===== config.mk =====
export PLATFORM = ihp-sg13g2
export DESIGN_NAME = pipeline_requester
export DESIGN_NICKNAME = d
export VERILOG_FILES = /design/src/rtl/pipeline_requester_pkg.sv /design/src/rtl/pipeline_requester_starve_cnt.sv /design/src/rtl/pipeline_requester.sv
export SDC_FILE = /design/constraint.sdc
export NUM_CORES = 1
export LEC_CHECK = 0
export BUFFER_PORTS_ARGS = -buffer_cell sg13g2_buf_4
export CELL_PAD_IN_SITES_DETAIL_PLACEMENT = 0
export CELL_PAD_IN_SITES_GLOBAL_PLACEMENT = 1
export CORE_MARGIN = 17
export CORE_UTILIZATION = 30
export DETAILED_ROUTE_END_ITERATION = 8
export PLACE_DENSITY = 0.76
export SLEW_MARGIN = 10
export SYNTH_ARGS = -nofsm -noshare
export SYNTH_HDL_FRONTEND = slang
export SYNTH_HIERARCHICAL = 1
export SYNTH_SLANG_ARGS = --single-unit

===== constraint.sdc =====
create_clock -name clk -period 4.3 [get_ports clk]
set_input_delay 0.645 -clock clk [delete_from_list [all_inputs] [get_ports clk]]
set_output_delay 0.645 -clock clk [all_outputs]
set_load 0.01 [all_outputs]

===== src/rtl/pipeline_requester_pkg.sv =====
// pipeline_requester_pkg: requester FSM states and default data width,
// shared with the global-stall resource side.
package pipeline_requester_pkg;

    localparam int unsigned DATA_W_DEF = 32;

    typedef enum logic [1:0] {
        IDLE,
        REQ,
        WAIT_RES,
        FLUSH
    } req_state_e;

endpackage


===== src/rtl/pipeline_requester_starve_cnt.sv =====
// requester_starve_cnt: saturating count of cycles a request waited
// without acceptance; built only when STARVE_CNT_EN is defined.
`ifdef STARVE_CNT_EN
module requester_starve_cnt #(
    parameter int unsigned LIMIT = 15
) (
    input  logic clk,
    input  logic reset,
    input  logic inc,
    input  logic clr,
    output logic starve
);

    localparam int unsigned CNT_W = $clog2(LIMIT + 1);
    localparam logic [CNT_W-1:0] CNT_MAX = CNT_W'(LIMIT);

    logic [CNT_W-1:0] cnt_q;

    always_ff @(posedge clk or posedge reset) begin
        if (reset) begin
            cnt_q <= '0;
        end else if (clr) begin
            cnt_q <= '0;
        end else if (inc && (cnt_q != CNT_MAX)) begin
            cnt_q <= cnt_q + CNT_W'(1);
        end
    end

    assign starve = (cnt_q == CNT_MAX);

endmodule
`endif


===== src/rtl/pipeline_requester.sv =====
// pipeline_requester: per-pipeline requester for the global-stall resource.
// Optional starvation counter enabled by defining STARVE_CNT_EN.
module pipeline_requester
    import pipeline_requester_pkg::*;
#(
    parameter int unsigned DATA_W = DATA_W_DEF
`ifdef STARVE_CNT_EN
   ,parameter int unsigned STARVE_LIMIT = 15
`endif
) (
    input  logic              clk,
    input  logic              reset,
    input  logic              up_valid,
    input  logic [DATA_W-1:0] up_data,
    output logic              up_ready,
    input  logic              flush_req,
    output logic              req_valid,
    output logic [DATA_W-1:0] req_data,
    output logic              req_flush,
    input  logic              res_grant,
    input  logic              res_stall,
    input  logic              res_out_valid,
    input  logic              res_out_flush,
    input  logic [DATA_W-1:0] res_out_data,
    output logic              dn_valid,
    output logic [DATA_W-1:0] dn_data,
    output logic              flush_done,
    output logic              starve
);

    req_state_e        state_q, state_d;
    logic [DATA_W-1:0] hold_q, hold_d;
    logic [DATA_W-1:0] dn_data_d;
    logic              flush_sent_q, flush_sent_d;
    logic              dn_valid_d;
    logic              err_q, err_d;
    logic              accept;

    always_ff @(posedge clk or posedge reset) begin
        if (reset) begin
            state_q      <= IDLE;
            hold_q       <= '0;
            flush_sent_q <= 1'b0;
            dn_valid     <= 1'b0;
            dn_data      <= '0;
            err_q        <= 1'b0;
        end else begin
            state_q      <= state_d;
            hold_q       <= hold_d;
            flush_sent_q <= flush_sent_d;
            dn_valid     <= dn_valid_d;
            dn_data      <= dn_data_d;
            err_q        <= err_d;
        end
    end

    assign req_data = hold_q;

    always_comb begin
        state_d      = state_q;
        hold_d       = hold_q;
        flush_sent_d = flush_sent_q;
        dn_valid_d   = 1'b0;
        dn_data_d    = dn_data;
        err_d        = err_q;
        up_ready     = 1'b0;
        req_valid    = 1'b0;
        req_flush    = 1'b0;
        flush_done   = 1'b0;
        accept       = 1'b0;

        unique case (state_q)
            IDLE: begin
                up_ready = !flush_req && !reset;
                if (up_valid && !flush_req) begin
                    hold_d  = up_data;
                    state_d = REQ;
                end
            end
            REQ: begin
                req_valid = !flush_req;
                accept    = res_grant && !res_stall && !flush_req;
                if (accept) begin
                    state_d = WAIT_RES;
                end
            end
            WAIT_RES: begin
                state_d = IDLE;
                if (!flush_req) begin
                    if (res_out_valid) begin
                        dn_valid_d = 1'b1;
                        dn_data_d  = res_out_data;
                    end else begin
                        err_d = 1'b1;
                    end
                end
            end
            FLUSH: begin
                // Once sent, the resource confirms one cycle later or we resend.
                if (!flush_sent_q) begin
                    req_flush = 1'b1;
                    if (!res_stall) begin
                        flush_sent_d = 1'b1;
                    end
                end else begin
                    flush_sent_d = 1'b0;
                    if (res_out_flush) begin
                        flush_done = 1'b1;
                        state_d    = IDLE;
                    end
                end
            end
        endcase

        if (flush_req && (state_q != FLUSH)) begin
            state_d      = FLUSH;
            hold_d       = '0;
            flush_sent_d = 1'b0;
        end
    end

`ifdef STARVE_CNT_EN
    logic starve_inc;

    assign starve_inc = (state_q == REQ) && !accept && !flush_req;

    requester_starve_cnt #(
        .LIMIT (STARVE_LIMIT)
    ) u_starve_cnt (
        .clk    (clk),
        .reset  (reset),
        .inc    (starve_inc),
        .clr    (!starve_inc),
        .starve (starve)
    );
`else
    assign starve = 1'b0;
`endif

endmodule


Word-level counts from Yosys, hierarchy flattened
Index checks and enable logic that the tools add are counted.
{"block": "word_totals", "reg_bits": 68, "in_bits": 72, "out_inout_bits": 70, "word_cells": 52}
{"block": "op_classes", "eq_ne": 8, "mux": 23, "bitwise": 1, "reduce_logical": 15}
{"cell": "$mux 32", "n": 3}
{"cell": "$mux 1", "n": 14}
{"cell": "$ne 3x3->1 const B", "n": 4}
{"cell": "$mux 2", "n": 5}
{"cell": "$pmux 2 s4", "n": 1}
{"cell": "$reduce_bool 2->1", "n": 3}
{"cell": "$logic_and 1x1->1", "n": 5}
{"cell": "$eq 2x2->1 const B", "n": 2}
{"cell": "$reduce_and 4->1", "n": 1}
{"cell": "$logic_not 1->1", "n": 3}
{"cell": "$reduce_and 3->1", "n": 1}
{"cell": "$eq 2x1->1 const B", "n": 1}
{"cell": "$logic_not 2->1", "n": 1}
{"cell": "$ne 2x2->1 const B", "n": 1}
{"cell": "$reduce_and 2->1", "n": 1}
{"cell": "$not 1->1", "n": 1}

Longest topological paths before layout
Gate-level depths: netlist of run 1.
{"block": "depth", "depth_word": 6, "depth_mapped": 6, "depth_no_buf": 3}

Least setup slack after synthesis of run 1
No wires, ideal clock.
{"block": "synth_path", "path_kind": "input-to-output", "from": "input flush_req", "to": "output up_ready", "arrival_time_ns": 1.151, "t_required_ns": 3.655, "path_slack_ns": 2.504, "path_stages": 4, "path_buffers": 2, "cell_sequence": "or3_2 > buf_1 > buf_1 > nor2_1"}
{"block": "synth_via", "elab_chain_cells": 3}
{"item": "start: declaration", "line_no": "pipeline_requester.sv:16", "text": "input logic flush_req,"}
{"item": "$logic_not 1->1"}
{"item": "$logic_and 1x1->1", "line_no": "pipeline_requester.sv:74", "text": "up_ready = !flush_req && !reset;"}
{"item": "$mux 1", "line_no": "pipeline_requester.sv:72", "text": "unique case (state_q)"}
{"item": "end: declaration", "line_no": "pipeline_requester.sv:15", "text": "output logic up_ready,"}
No other way between the ends.

Worst setup path after layout of run 1
Ends and elaborated chain as after synthesis.

==> impl_metrics.csv, run 1 <==
group,metric,value,unit
critical_path,max_stage_delay,0.20,ns
floorplan,start_util,0.3099,
floorplan,dieArea,27690,um2
timing,tightestPinTransition,0.4035,ns
yosys,synth_cell_types,24,
critical_path,path_class,"in -> out",
critical_path,end_kind,"output pin",
placed_design,io_buffers,140,
critical_path,cpLargestDelayFamily,"simple AND/OR/NAND/NOR gates",
cts,clkTransAtPathRegs,0.03,ns
timing,relSlewSlack,0.8391,
timing,max_freq,0.5746,GHz
critical_path,startpoint_type,"input pin",
critical_path,regToRegStartpoint,"state_q[1]",
yosys,synth_nets,312,
timing,skew,0.002889,ns
run_status,violations,"fanout limit",
yosys,synthesis.instances,240,
worst_hold_path,worstHoldStart,"req_data[26]",
yosys,yosys-top-cells-area,"dfrbpq_1, mux2_1, a21o_1, nor3_1, inv_1",
drt,antenna_left,0,
cts,clock_path_buffers,2,
timing,finalSetupTns,0,ns
timing,finalCritPeriodShare,0.4047,
critical_path,cpMaxStageDelayCell,"or3_2",
placed_design,post-dp-hpwl,9849,um
grt,antenna_found_initial,0,
critical_path,critPathBufInv,2,
critical_path,r2r-end,"dn_data[28]",
placed_design,gp_congestion,0.5647,
cells_and_area,area_delta_synth_final,47.34,%
critical_path,path_max_fanout,6,
critical_path,crit_path_cell_trace,"buf_4 > or3_2 > nor2_1 > buf_4",
drt,vias_per_cell,5.119,
worst_hold_path,hold_path_end,"req_data[26]",
yosys,yosys.area.top_type,"dfrbpq_1",
power_and_ir_drop,power.density,284.5,nW/um2
timing,final.min_clock_period,1.740,ns
yosys,yosys.area.top_type_share,0.6335,
timing,finalHoldViolations,0,
run_status,status,"finished with violations",
drt,drt_iter0_drc,61,
cts,cts_sinks,68,
floorplan,core_area,16960,um2
timing,drv_slew,0,
grt,grtUsageTotal,0.05934,
cells_and_area,drive_gt1_frac,0.3895,
yosys,synth_ff_type,"dfrbpq_1",
timing,drv_fanout,1,
run,drv_cap,0,
cts,cts_tree,"done",
critical_path,cp-startpoint,"flush_req",
yosys,synth_common_cells,"dfrbpq_1, inv_1, a21o_1, nor3_1, mux2_1",
grt,grt_pass1_wl,18170,um
drt,dr.pass1.iters,3,
worst_hold_path,min_path_type,"reg -> reg",
placed_design,placed_cells,392,
power_and_ir_drop,total_power,2.204,mW
cells_and_area,final_nets,483,
floorplan,n_tap_cell,0,
power_and_ir_drop,p_leak,640.9,nW
timing,setup_viol,0,
floorplan,die_w,166.4,um
cells_and_area,final_util,0.4567,
cts,h-tree-depth,4,
grt,grt_pass1_vias,2477,
cells_and_area,final_cells,421,
floorplan,die_h,166.4,um
yosys,synth.avg_cell_area,21.91,um2
cts,cts_setup_buffers,0,
yosys,synth.most_common_cell,"dfrbpq_1",
worst_hold_path,min_path_cells,1,
cts,numCtsBuffers,17,
cells_and_area,diodes,0,
critical_path,r2r_slack,2.77,ns
cts,clk_latency,0.32,ns
grt,grt_max_degree,17,
timing,rsz0062_at_grt,"no",
floorplan,rows,34,
timing,worst_hold_slack,0.3125,ns
drt,drcViolationCount,0,
critical_path,path_common_cell,"buf_4",
floorplan,pin_count,142,
yosys,syn_area,5258,um2
yosys,ys_seq_area_frac,0.6335,
cts,holdBufCountCts,0,
yosys,yosys_register_bits,68,
power_and_ir_drop,vdd_drop_max,2.804,mV
drt,vias,2155,
critical_path,required,3.65,ns
cts,ctsResizeCount,0,
drt,wirelength,11770,um
yosys,yosysWarnings,3,
critical_path,worstPathArrival,1.10,ns
grt,overflow,0,
cts,root_buffer,"buf_4",
drt,wl_per_cell,27.95,um
critical_path,reg2reg_depth,5,
==> where the power goes <==
group	switching, mW	internal (mW)
Clock	0.176	0.288
Sequential	0.0800	1.14
Combinational	0.192	0.332
Total	0.448	1.76
==> cells by family after synthesis <==
logic type | count (synthesis) | share of synthesized area
muxes | 32 | 0.1115
buffers and inverters | 53 | 0.07730
other | 1 | 0.001380
AOI/OAI and AO/OA | 38 | 0.08971
DFF | 68 | 0.6335
and+or+nand+nor | 48 | 0.08661
==> placed cells by master, fill, tap and decap left out, drive strengths merged <==
master | synthesis | routed
a21o | 33 | 33
nor4 | 1 | 1
a22oi | 1 | 1
nor2 | 4 | 4
buf | 16 | 185
mux2 | 32 | 32
and3 | 1 | 1
and4 | 1 | 1
dfrbpq | 68 | 68
a21oi | 1 | 1
tielo | 1 | 1
o21ai | 2 | 2
or3 | 1 | 1
a221oi | 1 | 1
nand3 | 2 | 2
nand2 | 1 | 1
nor2b | 3 | 3
nand2b | 1 | 1
inv | 37 | 49
nor3 | 33 | 33
==> sequential cells by signal (all words and copies together) (netlist names) <==
register	flops
flush_sent_q	1
dn_valid	1
req_data	32
dn_data	32
state_q	2
==> worst reg2reg max path, stage delays in order (launching register included) <==
cell	delay, ns
dfrbpq_1	0.26
inv_2	0.07
nor4_2	0.34
buf_1	0.28
buf_1	0.26
mux2_1	0.22
==> worst max-delay path by stage <==
| stage | to | slack (ns) | depth (start not counted) |
|---|---|---|---|
| after floorplan | dn_data[0] | 2.26 | 1 |
| after global placement | dn_data[25] | 2.37 | 5 |
| after detailed placement | dn_data[28] | 2.33 | 5 |
| after CTS | up_ready | 2.55 | 4 |
| after global routing | req_flush | 2.50 | 4 |
| final | up_ready | 2.56 | 4 |
==> area by class of cell <==
type / instances / area, um2
Clock buffer: 17 / 391.9
Clock inverter: 12 / 65.32
Fill cell: 979 / 9217
Inverter: 37 / 203.2
Multi-Input combinational cell: 118 / 1513
Sequential cell: 68 / 3331
Tie cell: 1 / 7.258
Timing Repair Buffer: 168 / 2235
==> through the flow <==
step	area, um2	setup slack [ns]
after CTS	7747	2.545
after global placement	7290	2.372
after floorplan	5258	2.259
final	7747	2.560
after global routing	7747	2.504
after detailed placement	7290	2.325
==> routing by layer <==
layer | part of all wire | routed length, um | vias to the layer above | track usage
Metal1 | - | - | 1211 | -
Metal2 | 0.59 | 6991 | 942 | 0.1586
Metal3 | 0.40 | 4765 | 2 | 0.08758
Metal4 | 0.0010 | 12 | 0 | 0
Metal5 | 0 | 0 | - | 0
Power figures use the tool's default switching activity.
==> run 2: changes to the inputs <==
PLACE_DENSITY = 0.79   (was 0.76)
clock period = 1.4 ns   (was 4.3 ns; I/O delays follow)
==> run 2 against run 1 <==
  * Flip-flop and latch count stayed put
  * Sequential power grew to 3.1 times the previous value
  * Largest cell class unchanged
  * Power grew to 3.1 times the previous value
  * First-iteration DRC count is 9.8% higher
  * Register-to-register slack worse by 2.5 ns
  * Global-route usage is 0.10 points higher
  * Combinational power grew to 3.1 times the previous value
  * Clock skew is 0.00074 ns lower
  * The flow still finishes with violations (fanout limit)
  * Final cell count is 2.1% higher
  * Die area stayed put
  * Clock-buffer cell count stayed put
  * Routed wire length is 2.3% higher
  * Highest routed layer is now Metal3
==> impl_metrics.csv, run 2 (synthesized netlist as in run 1, its figures left out) <==
group,metric,value,unit
grt,grt_pass1_wl,18540,um
placed_design,placed_cells,399,
cts,clkTransAtPathRegs,0.03,ns
drt,antenna_left,0,
drt,wl_per_cell,28.01,um
cells_and_area,diodes,0,
power_and_ir_drop,pwr-share-clk,0.210,
cells_and_area,area_delta_synth_final,49.28,%
power_and_ir_drop,p_sw,1.408,mW
timing,max_freq,0.7799,GHz
cts,h-tree-depth,4,
run_status,violations,"fanout limit",
critical_path,worstPathArrival,1.07,ns
power_and_ir_drop,intPower,5.414,mW
cts,clk_latency,0.33,ns
timing,final.min_clock_period,1.282,ns
grt,overflow,0,
power_and_ir_drop,p_leak,632.2,nW
power_and_ir_drop,power.density,869.3,nW/um2
cts,clock_path_buffers,2,
floorplan,rows,34,
run_status,status,"finished with violations",
drt,top_layer,"Metal3",
drt,wirelength,12040,um
power_and_ir_drop,p_comb_frac,0.242,
drt,metal4_length,0,um
cells_and_area,drive_gt1_frac,0.4023,
run,drv_cap,0,
timing,finalCritPeriodShare,0.9159,
floorplan,dieArea,27690,um2
cts,holdBufCountCts,0,
grt,grt_pass1_vias,2536,
critical_path,startpoint_type,"register",
critical_path,end_kind,"output pin",
drt,vias,2220,
timing,relSlewSlack,0.9071,
timing,tightestPinTransition,0.2330,ns
drt,dr_wl_metal3,4826,um
cells_and_area,final_common_cell,"buf_4",
grt,grt_max_degree,17,
placed_design,gp_congestion,0.5528,
timing,setup_viol,0,
critical_path,path_class,"reg -> out",
floorplan,die_h,166.4,um
worst_hold_path,min_path_type,"in -> reg",
drt,dr.pass1.iters,4,
timing,skew,0.002152,ns
power_and_ir_drop,sw_frac_of_total,0.2064,
grt,grtUsageTotal,0.06037,
cts,root_buffer,"buf_4",
placed_design,post-dp-hpwl,9984,um
cts,ctsResizeCount,0,
cells_and_area,final_nets,492,
cts,cts_sinks,68,
drt,vias_per_cell,5.163,
placed_design,io_buffers,140,
timing,finalHoldViolations,0,
grt,antenna_found_initial,0,
cts,numCtsBuffers,17,
power_and_ir_drop,seq_power_share,0.547,
cells_and_area,layout_common_cells,"buf_4, dfrbpq_1, inv_1",
critical_path,required,1.19,ns
timing,finalSetupTns,0,ns
timing,rsz0062_at_grt,"no",
floorplan,pin_count,142,
floorplan,start_util,0.3099,
drt,drt_iter0_drc,67,
drt,drcViolationCount,0,
floorplan,core_area,16960,um2
power_and_ir_drop,vdd_drop_max,11.13,mV
floorplan,die_w,166.4,um
cts,cts_tree,"done",
timing,drv_slew,0,
timing,drv_fanout,1,
cells_and_area,final_cells,430,
drt,wl_metal2,7217,um
critical_path,path_max_fanout,8,
floorplan,n_tap_cell,0,
==> run 2: per-layer routing <==
metal   global-route usage  vias up
Metal1                   -     1227
Metal2              0.1609      993
Metal3             0.08944        0
Metal4                   0        0
Metal5                   0        -
==> run 2: final cells by class <==
class	instances	area [um2]
timing repair buffer	177	2335
multi-input combinational	118	1513
inverter	37	205.0
sequential	68	3331
tie	1	7.258
clock buffer	17	391.9
fill	999	9116
clock inverter	12	65.32
==> run 2: power by group through the flow <==
stage | Clock [mW] | Sequential (mW) | Combinational [mW]
after global routing | 1.57 | 3.79 | 1.79
after CTS | 1.47 | 3.74 | 1.69
final | 1.43 | 3.74 | 1.65
after global placement | 0 | 3.76 | 1.66
after detailed placement | 0 | 3.77 | 1.68
after floorplan | 0 | 3.81 | 0.596
==> run 2: timing repair <==
action | in CTS | in global routing
endpoints found under the hold margin | 0 | 0
endpoints found under the setup margin | 0 | 1
setup buffers | 0 | 2
==> run 2: through the flow <==
stage	area, um2	worst slack, ns	utilization	total power [mW]	hold WS (ns)
finish	7849	0.1178	0.4627	6.823	0.07328
floorplan	5260	0.2985	-	4.408	0.3045
global route	7849	0.02125	0.4627	7.151	0.03909
CTS	7835	0.03566	0.4618	6.906	0.05551
global placement	7377	0.2849	0.4349	5.414	0.3018
detailed placement	7377	0.2551	0.4349	5.449	0.3041
==> run 2: path summary, 6_finish.rpt <==
path	from	cells past startpoint	end	slack, ns
hold / removal	res_out_data[1]	2	dn_data[1]	0.07
setup reg to reg	state_q[1]	5	dn_data[22]	0.24
setup / recovery	state_q[1]	4	up_ready	0.12
min in group asynchronous	reset	2	req_data[31]	0.15
max in group asynchronous	reset	4	dn_data[17]	0.77
hold reg to reg	req_data[27]	1	req_data[27]	0.31
==> run 2: worst max-delay path, stage by stage, from the launching register on <==
cell	delay, ns
dfrbpq_1	0.24
or3_2	0.23
buf_4	0.11
nor2_1	0.06
buf_4	0.10
==> run 3: changes to the inputs <==
GPL_TIMING_DRIVEN = 0   (was unset)
==> run 3 against run 2 <==
  * The run still ends with fanout limit unresolved
  * Hold slack lost 0.0056 ns
  * Clock-buffer cell count unchanged
  * Clock skew up 0.0015 ns
  * Critical endpoint unchanged
==> impl_metrics.csv, run 3 (synthesized netlist as in run 1, its figures left out) <==
group,metric,value,unit
run_status,status,"finished with violations",
run_status,violations,"fanout limit",
cells_and_area,final_nets,500,
grt,antenna_found_initial,0,
timing,final.min_clock_period,1.303,ns
grt,overflow,0,
power_and_ir_drop,vdd_drop_max,5.599,mV
timing,drv_slew,0,
floorplan,die_h,166.4,um
floorplan,pin_count,142,
cells_and_area,postLayoutCellArea,8032,um2
placed_design,placed_cell_area,7466,um2
cts,clock_path_buffers,2,
drt,wl_per_cell,29.73,um
power_and_ir_drop,power.density,866.4,nW/um2
critical_path,worstPathArrival,1.09,ns
drt,dr.pass1.iters,4,
grt,grt_max_degree,17,
placed_design,post-dp-hpwl,10520,um
timing,finalSetupTns,0,ns
drt,drt_iter0_drc,81,
floorplan,dieArea,27690,um2
cells_and_area,final_util,0.4735,
worst_hold_path,min_path_cells,2,
critical_path,r2r-end,"dn_data[26]",
floorplan,die_w,166.4,um
critical_path,r2r_slack,0.17,ns
worst_hold_path,hold_path_end,"dn_data[12]",
grt,grt_pass1_vias,2725,
cells_and_area,final_common_cell,"buf_4",
power_and_ir_drop,p_leak,629.3,nW
cts,clk_latency,0.33,ns
critical_path,end_kind,"output pin",
timing,relSlewSlack,0.8994,
critical_path,startpoint_type,"register",
drt,antenna_left,0,
cts,cts_sinks,68,
cells_and_area,final_cells,438,
floorplan,n_tap_cell,0,
floorplan,start_util,0.3099,
cells_and_area,layout_common_cells,"buf_4, dfrbpq_1, inv_1",
timing,max_freq,0.7674,GHz
timing,finalCritPeriodShare,0.9308,
timing,finalHoldViolations,0,
critical_path,path_max_fanout,8,
critical_path,reg2reg_depth,7,
drt,vias_per_cell,5.363,
timing,skew,0.003693,ns
grt,grtUsageTotal,0.06640,
run,drv_cap,0,
cells_and_area,drive_gt1_frac,0.4018,
critical_path,path_class,"reg -> out",
floorplan,rows,34,
cts,numCtsBuffers,17,
critical_path,regToRegStartpoint,"state_q[1]",
timing,tightestPinTransition,0.2523,ns
cells_and_area,area_delta_synth_final,52.76,%
timing,drv_fanout,1,
timing,rsz0062_at_grt,"no",
cts,cts_tree,"done",
drt,vias,2349,
critical_path,required,1.19,ns
worst_hold_path,worstHoldStart,"res_out_data[12]",
floorplan,core_area,16960,um2
timing,setup_viol,0,
placed_design,io_buffers,140,
grt,grt_pass1_wl,20140,um
drt,wirelength,13020,um
cts,root_buffer,"buf_4",
cts,clkTransAtPathRegs,0.04,ns
worst_hold_path,min_path_type,"in -> reg",
cts,holdBufCountCts,0,
cells_and_area,diodes,0,
placed_design,placed_cells,404,
placed_design,gp_congestion,0.5594,
drt,drcViolationCount,0,
cts,h-tree-depth,4,
==> run 3: what timing repair did <==
action,in CTS,in global routing
pin swaps,1,0
gates resized for setup,9,2
setup buffers,2,3
endpoints found under the setup margin,25,3
endpoints found under the hold margin,0,0
==> run 3: critical path: stages, from the launching register on <==
cell and delay (ns):
dfrbpq_2 0.20, or3_2 0.17, buf_8 0.09, buf_8 0.07, buf_8 0.08, nor2_2 0.04, buf_4 0.09
==> run 3: per-layer routing <==
layer / vias up / wire (um) / track usage
Metal1: 1250 / - / -
Metal5: - / 0 / 0
Metal2: 1089 / 7530 / 0.1719
Metal3: 10 / 5461 / 0.1022
Metal4: 0 / 30 / 0
==> run 3: area by class of cell <==
class                           count  area, um2
Buffer                             16      235.9
Tie cell                            1      7.258
Inverter                           37      205.0
Sequential cell                    68       3335
Multi-Input combinational cell    118       1517
Timing Repair Buffer              169       2275
Clock inverter                     12      65.32
Clock buffer                       17      391.9
Fill cell                         976       8932
==> run 3: worst max-delay path by stage <==
stage | from | endpoint | slack, ns | cells after the start
2_1_floorplan | state_q[1] | dn_data[0] | 0.30 | 4
3_3_place_gp | reset | dn_data[31] | 0.04 | 2
3_5_place_dp | state_q[1] | dn_data[26] | -0.19 | 5
4_1_cts | state_q[1] | up_ready | 0.005 | 6
5_1_grt | state_q[0] | req_data[20] | 0.02 | 7
6_report | state_q[0] | up_ready | 0.1 | 6
==> run 3: metrics by stage <==
stage	setup slack [ns]	power [mW]	hold slack [ns]
global placement	0.04298	5.437	0.3016
floorplan	0.2985	4.408	0.3045
finish	0.09693	6.959	0.06770
detailed placement	-0.1895	5.510	0.3051
global route	0.02381	7.290	0.02813
CTS	0.005394	7.031	0.05097
==> run 3: power by group <==
group / switching [mW] / total (mW) / internal [mW]
Sequential: 0.220 / 3.71 / 3.49
Combinational: 0.662 / 1.78 / 1.11
Clock: 0.586 / 1.47 / 0.886
